## src/rtl/acorn_tag_gen_if.sv

```systemverilog
// Handshake and data bundle between the encryption stage and the ACORN-128 tag generator.
interface acorn_tag_gen_if #(
  parameter int unsigned TAG_BITS = 128
);
  logic                start;
  logic [292:0]        state_in;
  logic                busy;
  logic                tag_valid;
  logic [TAG_BITS-1:0] tag;
  logic [292:0]        state_out;

  modport master (
    output start, state_in,
    input  busy, tag_valid, tag, state_out
  );

  modport slave (
    input  start, state_in,
    output busy, tag_valid, tag, state_out
  );
endinterface

```

## src/rtl/acorn_tag_gen.sv

```systemverilog
// ACORN-128 finalization: runs FINAL_STEPS state updates (m=0, ca=1, cb=1) on a loaded
// state and collects the keystream of the last TAG_BITS steps as the authentication tag.
module acorn_tag_gen #(
  parameter int unsigned FINAL_STEPS = 768,
  parameter int unsigned TAG_BITS    = 128,
  parameter int unsigned CNT_W       = 10
) (
  input  logic            clk,
  input  logic            rst_n,
  acorn_tag_gen_if.slave  tg
);

  typedef enum logic [1:0] {
    IDLE = 2'd0,
    RUN  = 2'd1,
    DONE = 2'd2
  } state_e;

  localparam logic [CNT_W-1:0] LAST_STEP  = CNT_W'(FINAL_STEPS - 1);
  localparam logic [CNT_W-1:0] TAIL_START = CNT_W'(FINAL_STEPS - TAG_BITS);

  state_e              st_q;
  logic [CNT_W-1:0]    cnt_q;
  logic [292:0]        state_q;
  logic [TAG_BITS-1:0] tag_q;
  logic                busy_q;
  logic                valid_q;

  logic [292:0]        mix;
  logic [292:0]        state_d;
  logic                ks_d;
  logic                fb;

  function automatic logic maj(input logic a, input logic b, input logic c);
    return (a & b) ^ (a & c) ^ (b & c);
  endfunction

  function automatic logic ch(input logic a, input logic b, input logic c);
    return (a & b) ^ (~a & c);
  endfunction

  // The six LFSR xors read only pre-update bits; ks and the feedback then read the mixed state.
  always_comb begin
    mix      = state_q;
    mix[289] = state_q[289] ^ state_q[235] ^ state_q[230];
    mix[230] = state_q[230] ^ state_q[196] ^ state_q[193];
    mix[193] = state_q[193] ^ state_q[160] ^ state_q[154];
    mix[154] = state_q[154] ^ state_q[111] ^ state_q[107];
    mix[107] = state_q[107] ^ state_q[66]  ^ state_q[61];
    mix[61]  = state_q[61]  ^ state_q[23]  ^ state_q[0];
    ks_d     = mix[12] ^ mix[154] ^ maj(mix[235], mix[61], mix[193])
             ^ ch(mix[230], mix[111], mix[66]);
    fb       = mix[0] ^ ~mix[107] ^ maj(mix[244], mix[23], mix[160]) ^ mix[196] ^ ks_d;
    state_d  = {fb, mix[292:1]};
  end

  always_ff @(posedge clk or negedge rst_n) begin
    if (!rst_n) begin
      st_q    <= IDLE;
      cnt_q   <= '0;
      state_q <= '0;
      tag_q   <= '0;
      busy_q  <= 1'b0;
      valid_q <= 1'b0;
    end else begin
      valid_q <= 1'b0;
      case (st_q)
        IDLE, DONE: begin
          if (tg.start) begin
            state_q <= tg.state_in;
            cnt_q   <= '0;
            tag_q   <= '0;
            busy_q  <= 1'b1;
            st_q    <= RUN;
          end else begin
            st_q    <= IDLE;
          end
        end
        RUN: begin
          state_q <= state_d;
          cnt_q   <= cnt_q + CNT_W'(1);
          // Shifting in from the top leaves the first tail keystream bit at tag[0].
          if (cnt_q >= TAIL_START) begin
            tag_q <= {ks_d, tag_q[TAG_BITS-1:1]};
          end
          if (cnt_q == LAST_STEP) begin
            busy_q  <= 1'b0;
            valid_q <= 1'b1;
            st_q    <= DONE;
          end
        end
        default: st_q <= IDLE;
      endcase
    end
  end

  assign tg.busy      = busy_q;
  assign tg.tag_valid = valid_q;
  assign tg.tag       = tag_q;
  assign tg.state_out = state_q;

endmodule
```

## src/flat_wrapper.sv

```systemverilog
// flat-port wrapper written by rule: the top's interface ports become plain ports
module acorn_tag_gen_flat 
#(
  parameter int unsigned FINAL_STEPS = 768,
  parameter int unsigned TAG_BITS    = 128,
  parameter int unsigned CNT_W       = 10
)
  (clk, rst_n, tg_start, tg_state_in, tg_busy, tg_tag_valid, tg_tag, tg_state_out);
  acorn_tag_gen_if #(.TAG_BITS(TAG_BITS)) tg_i ();
  input  logic clk;
  input  logic rst_n;
  input wire logic [$bits(tg_i.start)-1:0] tg_start;
  input wire logic [$bits(tg_i.state_in)-1:0] tg_state_in;
  output wire logic [$bits(tg_i.busy)-1:0] tg_busy;
  output wire logic [$bits(tg_i.tag_valid)-1:0] tg_tag_valid;
  output wire logic [$bits(tg_i.tag)-1:0] tg_tag;
  output wire logic [$bits(tg_i.state_out)-1:0] tg_state_out;
  assign tg_i.start = tg_start;
  assign tg_i.state_in = tg_state_in;
  assign tg_busy = tg_i.busy;
  assign tg_tag_valid = tg_i.tag_valid;
  assign tg_tag = tg_i.tag;
  assign tg_state_out = tg_i.state_out;
  acorn_tag_gen #(.FINAL_STEPS(FINAL_STEPS), .TAG_BITS(TAG_BITS), .CNT_W(CNT_W)) u_core (.clk(clk), .rst_n(rst_n), .tg(tg_i));
endmodule
```

## config.mk

```make
export PLATFORM = asap7
export DESIGN_NAME = acorn_tag_gen_flat
export DESIGN_NICKNAME = d
export VERILOG_FILES = /design/src/rtl/acorn_tag_gen_if.sv /design/src/rtl/acorn_tag_gen.sv /design/src/flat_wrapper.sv
export SDC_FILE = /design/constraint.sdc
export NUM_CORES = 1
export LEC_CHECK = 0
export ABC_AREA = 1
export ABC_CLOCK_PERIOD_IN_PS = 410
export BUFFER_PORTS_ARGS = -buffer_cell BUFx2_ASAP7_75t_R
export CORE_MARGIN = 0.5
export CORE_UTILIZATION = 34
export CORNER = TC
export CTS_CLUSTER_DIAMETER = 8
export DETAILED_ROUTE_END_ITERATION = 12
export HOLD_SLACK_MARGIN = 6.0
export PLACE_DENSITY = 0.58
export SLEW_MARGIN = 20
export SYNTH_ARGS = -nofsm -noshare
export SYNTH_HDL_FRONTEND = slang
export SYNTH_SLANG_ARGS = --single-unit
```

## constraint.sdc

```tcl
# times in ps, capacitances in fF
create_clock -name clk -period 410 [get_ports clk]
set_input_delay 20.5 -clock clk [delete_from_list [all_inputs] [get_ports clk]]
set_output_delay 20.5 -clock clk [all_outputs]
set_load 1 [all_outputs]
```

Word level (Yosys, flattened, before mapping):

Cells that the tools add are included.

* add/subtract/negate cells: 1
* equal/unequal tests: 6
* mux-type cells: 15
* $lt $le $gt $ge: 1
* reductions and logical operators: 6
* bitwise logic cells: 34

Operators with widths (count)
* 293-bit one-hot mux with 2 select lines: 1
* 293-bit 2-to-1 mux: 1
* 128-bit 2-to-1 mux: 2
* 128-bit one-hot mux with 2 select lines: 1
* 1-bit bitwise XOR: 24
* 10-bit one-hot mux with 2 select lines: 1
* 10-bit by 1-bit adder with 10-bit output (second input constant): 1
* 10-bit == test (second input constant): 1
* 10-bit >= comparator (second input constant): 1
* 10-bit 2-to-1 mux: 1
* 1-bit AND: 8
* 3-bit AND reduction: 2
* 1-bit 2-to-1 mux: 5
* 2-bit by 1-bit != test with 1-bit output (second input constant): 2
* 2-bit one-hot mux with 2 select lines: 1
* 2-bit by 1-bit == test with 1-bit output (second input constant): 1
* 2-bit == test (second input constant): 1
* 2-bit logical NOT: 1
* 2-bit 2-to-1 mux: 1
* 2-bit != test (second input constant): 1
* 1-bit NOT: 2
* 1-bit one-hot mux with 2 select lines: 1
* 2-bit AND reduction: 1
* 2-bit nonzero test: 1
* 2-bit OR reduction: 1

* flip-flop bits (word level): 435
* logic and storage cells: 69
* output and inout bits: 423
* input port bits: 296

Depth between registers and ports, before layout:

Gate-level depths: netlist of the first run.

* depth in word-level cells: 9
* depth in mapped cells: 10
* depth with buffers taken out: 9

Worst setup path after synthesis of the first run:

No wires, ideal clock.

* path type: reg2reg
* from: reg u_core.st_q[0]
* to: reg u_core.state_q[153] (netlist: u_core.tg.state_out[153])
* data arrival time: 253.6 ps
* data required time: 388.7 ps
* cell stages (with the launch flop): 7
* clock period less this slack: 274.9 ps
* setup time: 21.3 ps
* slack: 135.1 ps
* cell sequence: DFFASRHQNx1 > AND2x2 > BUFx3 > NOR2x1 > BUFx2 > BUFx2 > AO221x1

* word-level cells in the longest chain between the ends: 4
* elaborated cells on any way between the ends: 8

Ends and longest elaborated chain
* start, declared: RTL line acorn_tag_gen.sv:22 `state_e st_q;`
* start signal, assigned: RTL line acorn_tag_gen.sv:59 `st_q <= IDLE;`
* start signal, assigned: RTL line acorn_tag_gen.sv:74 `st_q <= RUN;`
* start signal, assigned: RTL line acorn_tag_gen.sv:76 `st_q <= IDLE;`
* 2-bit == test / 2-bit logical NOT (equally long branches): RTL line acorn_tag_gen.sv:67 `case (st_q)`
* 2-bit OR reduction: RTL line acorn_tag_gen.sv:67
* 2-bit != test (no source line) / 2-bit nonzero test (equally long branches)
* 2-bit AND reduction (no source line)
* end signal, assigned: RTL line acorn_tag_gen.sv:70 `state_q <= tg.state_in;`
* end signal, assigned: RTL line acorn_tag_gen.sv:80 `state_q <= state_d;`
* end, declared: RTL line acorn_tag_gen.sv:24 `logic [292:0] state_q;`

Parallel ways exist; a longest one is shown, timed or not.
A chain may end at the register's enable or synchronous reset.

Worst setup path in the final report of the first run:

* from: reg u_core.st_q[0]
* to: reg u_core.state_q[76] (netlist: u_core.tg.state_out[76])

Same word-level chain as after synthesis.

==> results by group, run 1 <==
Setup path
  – FF-to-FF path depth: 6
  – R2r startpoint: u_core.st_q[0]$_DFFE_PN0P_
  – CP Launch Type: flop
  – CP dominant cell by count: BUFx24
  – Crit Path Max Fanout: 94
  – Arrival @ worst endpoint: 485 ps
  – Crit path kind: flop to flop
  – Worst EP required: 493 ps
  – CP Cell Sequence: AND2x2 > BUFx10 > BUFx24 > BUFx24 > AO221x1 > BUFx2
  – R2R setup slack: 9 ps
  – Critical Path Max Stage Delay: 64 ps
  – Reg2reg end: u_core.tg.state_out[76]$_DFFE_PN0P_
  – Slowest stage cell, crit path: DFFASRHQNx1
  – Setup crit end kind: flop

Cells and area
  – Synthesis-to-finish area growth: 59.38%
  – Antenna fix cells: 0
  – Final Net Count: 4445
  – Layout cell share with drive strength beyond 1: 50.41%
  – Layout filler cell count: 4217

Placed design
  – PortBufs: 718
  – Dpl hpwl: 6246 um
  – Routability cong.: 0.6162

STA
  – Fin crit share: 97.91%
  – Final setup viols: 0
  – Final count of pins violating max slew: 0
  – Slew headroom: 12.73%
  – Highest clock rate: 2.491 GHz
  – Worst Max-Slew Pin Slew: 279.3 ps
  – Accumulated negative setup slack: 0 ps
  – Hold Fails Final Rpt: 0
  – Min Clock Period, post-route: 401.4 ps
  – Worst clock skew: 10.72 ps

Routing
  – Final ANT Viol Nets: 0
  – M4 wire length: 1746 um
  – Iter 0 DRT Violations: 1352
  – Total wire length: 9957 um
  – Average wire per standard cell: 2.237 um
  – WL M3: 4734 um
  – DRT M2 WL: 3009 um
  – DRC viols: 0
  – First-pass DRT Iterations: 5
  – Via Count: 30.39k
  – Vias/cell: 6.828

Yosys
  – Yosys top cell by area: DFFASRHQNx1
  – Syn. warnings: 1
  – Synth Register Bits: 435
  – Seq/Total Area, Yosys: 55.65%
  – Avg Cell Area, Syn: 0.1550 um^2
  – Cell variety after synth: 32
  – Cell Area, Synth: 296.3 um^2
  – Top-area cell type share of the netlist area: 55.65%
  – Synth area leaders: DFFASRHQNx1 56%, AO221x1 14%, AND3x1 10%
  – Syn Inst Count: 1912

Clocking
  – TritonCTS Buffers: 38
  – Root Driver: BUFx8
  – Clock Path Buffers: 3
  – Clock Latency Late Sink: 94 ps
  – H-tree depth: 2
  – CTS Sinks: 435
  – Worst-path clk slew: 16 ps
  – CTS tree: built

Pwr
  – Power Total: 2.268 mW
  – VDD IR max: 3.278 mV
  – Reported leakage power: 416.3 nW
  – Seq pwr share: 32.1%
  – NetSw: 704.1 uW
  – Combinational group share of total power: 11.2%
  – Sw frac: 31.05%
  – PwrDens: 4802 nW/um^2
  – Clock power share: 56.7%
  – Power Internal: 1.563 mW

Global routing
  – Congestion Overflow GR: 0
  – Largest net degree at the start of global routing: 262
  – Global-route wire length before repair: 13710 um
  – Total track usage: 11.51%
  – Vias in the first global route: 24.91k

Min path
  – Hold worst-path end: u_core.tg.state_out[3]$_DFFE_PN0P_
  – HP Class: input port to flop
  – Worst hold path startpoint: tg_state_in[3]
  – WHS Path Cells: 5

Die
  – Initial core utilization: 34.21%
  – Die Ht: 30.52 um
  – Die area: 931.5 um^2
  – Die width: 30.52 um
  – Core Region: 866.1 um^2
  – Row cnt: 109
  – Io pins: 719

Job
  – Max Cap Viol: 0

Run status
  – Outcome: complete, no violations
per-layer routing:
layer  up-vias  global-route usage (%)  share of wire [%]
M2       15731                   26.17                 30
M4         552                   5.327                 18
M3        3437                   22.14                 48
M7           -                       0                  0
M1       10662                       -                  -
M6           0                       0              0.030
M5           8                   3.229                4.6
kinds of logic after synthesis:
family          share of synthesized area, %
fa+ha+maj                            0.08857
xor+xnor                              0.7626
flops                                  55.65
other cells                          0.01476
compound gates                         20.58
simple gates                           11.94
buf+inv                                10.96
through the flow:
step | instances | cell area [um^2] | utilization [%] | worst slack [ps] | hold slack, ps
after floorplan | 2346 | 315.3 | - | 135.1 | -0.6627
after CTS | 3925 | 432.2 | 49.90 | 51.48 | -51.14
after global routing | 4451 | 472.3 | 54.53 | -8.209 | 7.526
after global placement | 3200 | 366.6 | 42.32 | 73.62 | 32.58
final | 4451 | 472.3 | 54.53 | 8.555 | 11.30
after detailed placement | 3200 | 366.6 | 42.32 | 71.33 | 31.72
synth_stat cells, drive strengths merged:
master     number
BUF           166
OR4             1
AO221         289
AOI22           3
OA21            7
NAND3           3
INV           443
AND3          353
AND2            7
NOR2           22
AO22           67
DFFASRHQN     435
MAJ             2
AND4            2
AO21           68
OA211           2
NAND2          11
AOI21           1
OAI21          11
XOR2           11
TIEHI           1
XNOR2           3
OR2             1
AO32            3
power by group through the flow:
stage               Clock, mW  Combinational [mW]  Sequential (mW)
floorplan                   0              0.0282            0.746
global placement            0               0.104            0.746
detailed placement          0               0.105            0.746
CTS                      1.30               0.176            0.728
global route             1.33               0.267            0.727
finish                   1.29               0.254            0.728
cell usage in the layout (no fill, tap or decap), drive strengths merged, types with 7 or more instances in the layout:
master / synthesis / routed
BUF: 166 / 1971
OA21: 7 / 7
NOR2: 22 / 22
OAI21: 11 / 11
AND3: 353 / 353
AO22: 67 / 67
NAND2: 11 / 11
AND2: 7 / 7
INV: 443 / 459
AO21: 68 / 68
DFFASRHQN: 435 / 435
TIEHI: 1 / 435
XOR2: 11 / 11
AO221: 289 / 289
CKINVDC: 0 / 11
repair_timing:
action | CTS | global route
resized for setup | 0 | 0
hold buffers | 656 | 519
endpoints found under the hold margin | 478 | 292
setup buffers | 0 | 2
setup endpoints to repair | 0 | 120
worst max path at each step:
stage / startpoint / end / depth (start not counted)
global route: u_core.st_q[0]$_DFFE_PN0P_ / u_core.tg.state_out[65]$_DFFE_PN0P_ / 6
detailed placement: u_core.st_q[0]$_DFFE_PN0P_ / u_core.tg.state_out[111]$_DFFE_PN0P_ / 3
CTS: u_core.st_q[0]$_DFFE_PN0P_ / u_core.tg.state_out[292]$_DFFE_PN0P_ / 7
global placement: u_core.st_q[0]$_DFFE_PN0P_ / u_core.tg.state_out[111]$_DFFE_PN0P_ / 3
finish: u_core.st_q[0]$_DFFE_PN0P_ / u_core.tg.state_out[76]$_DFFE_PN0P_ / 6
floorplan: u_core.st_q[0]$_DFFE_PN0P_ / u_core.tg.state_out[153]$_DFFE_PN0P_ / 6
sequential cells by signal, indices dropped and copies added (netlist names):
signal               count
u_core.tg.busy           1
u_core.tg.tag          128
u_core.tg.state_out    293
u_core.cnt_q            10
u_core.tg.tag_valid      1
u_core.st_q              2
cell type report:
class	instances	area [um^2]	share of cell area [%]
multi-input combinational	867	98.90	20.94
tap	273	7.961	1.686
timing repair buffer	1929	144.2	30.53
clock inverter	27	5.482	1.161
sequential	435	164.9	34.92
clock buffer	42	12.33	2.612
inverter	443	19.51	4.131
tie	435	19.03	4.029
worst max-delay path: cells and delay by family (launching register included):
family	cells	cell delay, ps
compound gates	1	43
simple gates	1	36
flops	1	64
buf+inv	4	161
No activity file was read; power rests on OpenSTA's default activity.
==> inputs of run 2 (changes only) <==
ABC_CLOCK_PERIOD_IN_PS = 400   (was 410)
SETUP_SLACK_MARGIN = 15.0   (was unset)
clock period = 400 ps   (was 410 ps; I/O delays follow)
==> results by group, run 2 (synthesized netlist as in run 1, its figures left out) <==
Cells and area
  – Synthesis-to-finish area growth: 59.90%
  – Final core utilization: 54.71% (+0.18 points)
  – Commonest non-fill, non-tap cell in the layout: BUFx2
  – Final non-filler cell total: 4460 (+0.20%)
  – Max reg flops: 293 (unchanged)
  – Final Net Count: 4454 (+0.20%)
  – Antenna fix cells: 0 (unchanged)
  – Final instance area: 473.8 um^2 (+0.33%)
  – Layout cell share with drive strength beyond 1: 50.51% (+0.11 points)
  – Most frequent cells in the layout: 1894 x BUFx2, 437 x INVx1, 435 x DFFASRHQNx1, 435 x TIEHIx1, 353 x AND3x1
  – Layout filler cell count: 4213 (-0.095%)

Routing
  – First-pass DRT Iterations: 5 (unchanged)
  – Via Count: 30.68k (+0.97%)
  – DRC viols: 0 (unchanged)
  – Iter 0 DRT Violations: 1324 (-2.1%)
  – Final ANT Viol Nets: 0 (unchanged)
  – Average wire per standard cell: 2.265 um (+1.3%)
  – Total wire length: 10100 um (+1.5%)
  – Vias/cell: 6.880 (+0.76%)

Pwr
  – NetSw: 721.4 uW (+2.5%)
  – Power Total: 2.323 mW (+2.4%)
  – Power Internal: 1.601 mW (+2.4%)
  – VDD IR max: 3.811 mV (+16%)
  – Sw frac: 31.06% (about the same)
  – PwrDens: 4902 nW/um^2 (+2.1%)
  – Reported leakage power: 421.0 nW (+1.1%)
  – Clock power share: 56.6% (about the same)
  – Seq pwr share: 32.1% (about the same)
  – Combinational group share of total power: 11.3% (about the same)

Clocking
  – TritonCTS Buffers: 37 (-2.6%)
  – Clock Latency Late Sink: 94 ps (about the same)
  – CTS tree: built
  – CTS Sinks: 435 (unchanged)
  – H-tree depth: 2 (unchanged)
  – Root Driver: BUFx8
  – Clock Path Buffers: 3 (unchanged)
  – Worst-path clk slew: 15 ps (about the same)

Global routing
  – Vias in the first global route: 24.92k (+0.036%)
  – Largest net degree at the start of global routing: 216 (-18%)
  – Total track usage: 11.56% (+0.045 points)
  – Global-route wire length before repair: 13760 um (+0.36%)
  – Congestion Overflow GR: 0 (unchanged)

Min path
  – HP Class: input port to async pin

STA
  – Hold_ws: 8.377 ps (-2.920 ps)
  – Final setup viols: 0 (unchanged)
  – Highest clock rate: 2.510 GHz (+0.76%)
  – Slew headroom: 26.53% (+14 points)
  – Min Clock Period, post-route: 398.4 ps (-3.027 ps)
  – Accumulated negative setup slack: 0 ps (unchanged)
  – Hold Fails Final Rpt: 0 (unchanged)
  – Final worst-path setup slack: 1.582 ps (-6.973 ps)
  – Fin crit share: 99.60% (+1.7 points)
  – Worst clock skew: 10.30 ps (-0.4159 ps)
  – Worst Max-Slew Pin Slew: 235.1 ps (-44.15 ps)
  – Final count of pins violating max slew: 0 (unchanged)

Die
  – Die area: 931.5 um^2 (unchanged)
  – Io pins: 719 (unchanged)
  – Die Ht: 30.52 um (unchanged)
  – Core Region: 866.1 um^2 (unchanged)
  – Die width: 30.52 um (unchanged)
  – Initial core utilization: 34.21% (unchanged)
  – Row cnt: 109 (unchanged)

Placed design
  – Routability cong.: 0.6065 (-1.6%)
  – Dpl hpwl: 6297 um (+0.82%)
  – PortBufs: 718 (unchanged)
  – Pre-CTS setup slack: 74.51 ps (+3.186 ps)
  – Cells after DPL: 3203 (+0.094%)
  – Post-DP Area: 366.8 um^2 (about the same)

Run status
  – Outcome: complete, no violations

Job
  – Max Cap Viol: 0 (unchanged)

Setup path
  – Critical Path Source: u_core.st_q[0]$_DFFE_PN0P_
  – Arrival @ worst endpoint: 480 ps (-5 ps)
  – CP Launch Type: flop
  – Worst EP required: 482 ps (-12 ps)
  – Setup crit end kind: flop
  – Crit Path Max Fanout: 115 (+22%)
  – Crit path kind: flop to flop
  – R2r startpoint: u_core.st_q[0]$_DFFE_PN0P_
[run 2: changes by cell type in the layout (fill, tap and decap cells not counted), moves of 2 or more]
cell and delta:
INVx4 -3, BUFx8 +2, BUFx2 +2, BUFx3 +8, BUFx16f +3, CKINVDCx10 -3, BUFx6f -8, BUFx10 +3
[run 2: cell type report]
class / count / area, um^2 / share of cell area (%)
multi-input combinational: 867 / 98.90 / 20.87
tie: 435 / 19.03 / 4.016
timing repair buffer: 1939 / 146.0 / 30.81
clock buffer: 43 / 12.38 / 2.612
clock inverter: 25 / 5.161 / 1.089
sequential: 435 / 164.9 / 34.80
inverter: 443 / 19.51 / 4.117
tap: 273 / 7.961 / 1.680
[run 2: power groups by stage]
stage	logic [mW]	clock network [mW]	registers, mW
finish	0.263	1.31	0.746
CTS	0.182	1.32	0.746
global placement	0.108	0	0.764
floorplan	0.0289	0	0.765
global route	0.275	1.36	0.745
detailed placement	0.108	0	0.764
[run 2: final timing paths]
path                                                         to  depth (start not counted)  slack [ps]
min                               u_core.tg.tag[68]$_DFFE_PN0P_                          5           8
min reg2reg                          u_core.tg.busy$_DFFE_PN0P_                          1          60
max reg2reg                u_core.tg.state_out[213]$_DFFE_PN0P_                          6           2
max in group asynchronous  u_core.tg.state_out[269]$_DFFE_PN0P_                          6         310
min in group clk           u_core.tg.state_out[120]$_DFFE_PN0P_                          6          15
max                        u_core.tg.state_out[213]$_DFFE_PN0P_                          6           2
[run 2: what timing repair did]
| item | 4_1_cts | 5_1_grt |
|---|---|---|
| endpoints found under the hold margin | 478 | 292 |
| setup endpoints to repair | 0 | 106 |
| hold buffers | 656 | 521 |
| setup buffers | 0 | 3 |
[run 2: per-layer routing]
metal,track usage [%],up-vias,routed length [um]
M1,-,10680,-
M2,26.81,16080,3065
M3,22.70,3391,4884
M4,4.505,527,1731
M5,2.885,4,416
M6,0,2,0
M7,0,-,2
[run 2: worst max-delay path, cell delays in order, from the launching register on]
cell and delay, ps:
DFFASRHQNx1 70, AND2x2 40, BUFx10 29, BUFx24 28, BUFx24 74, AO221x1 39
BUFx2 21
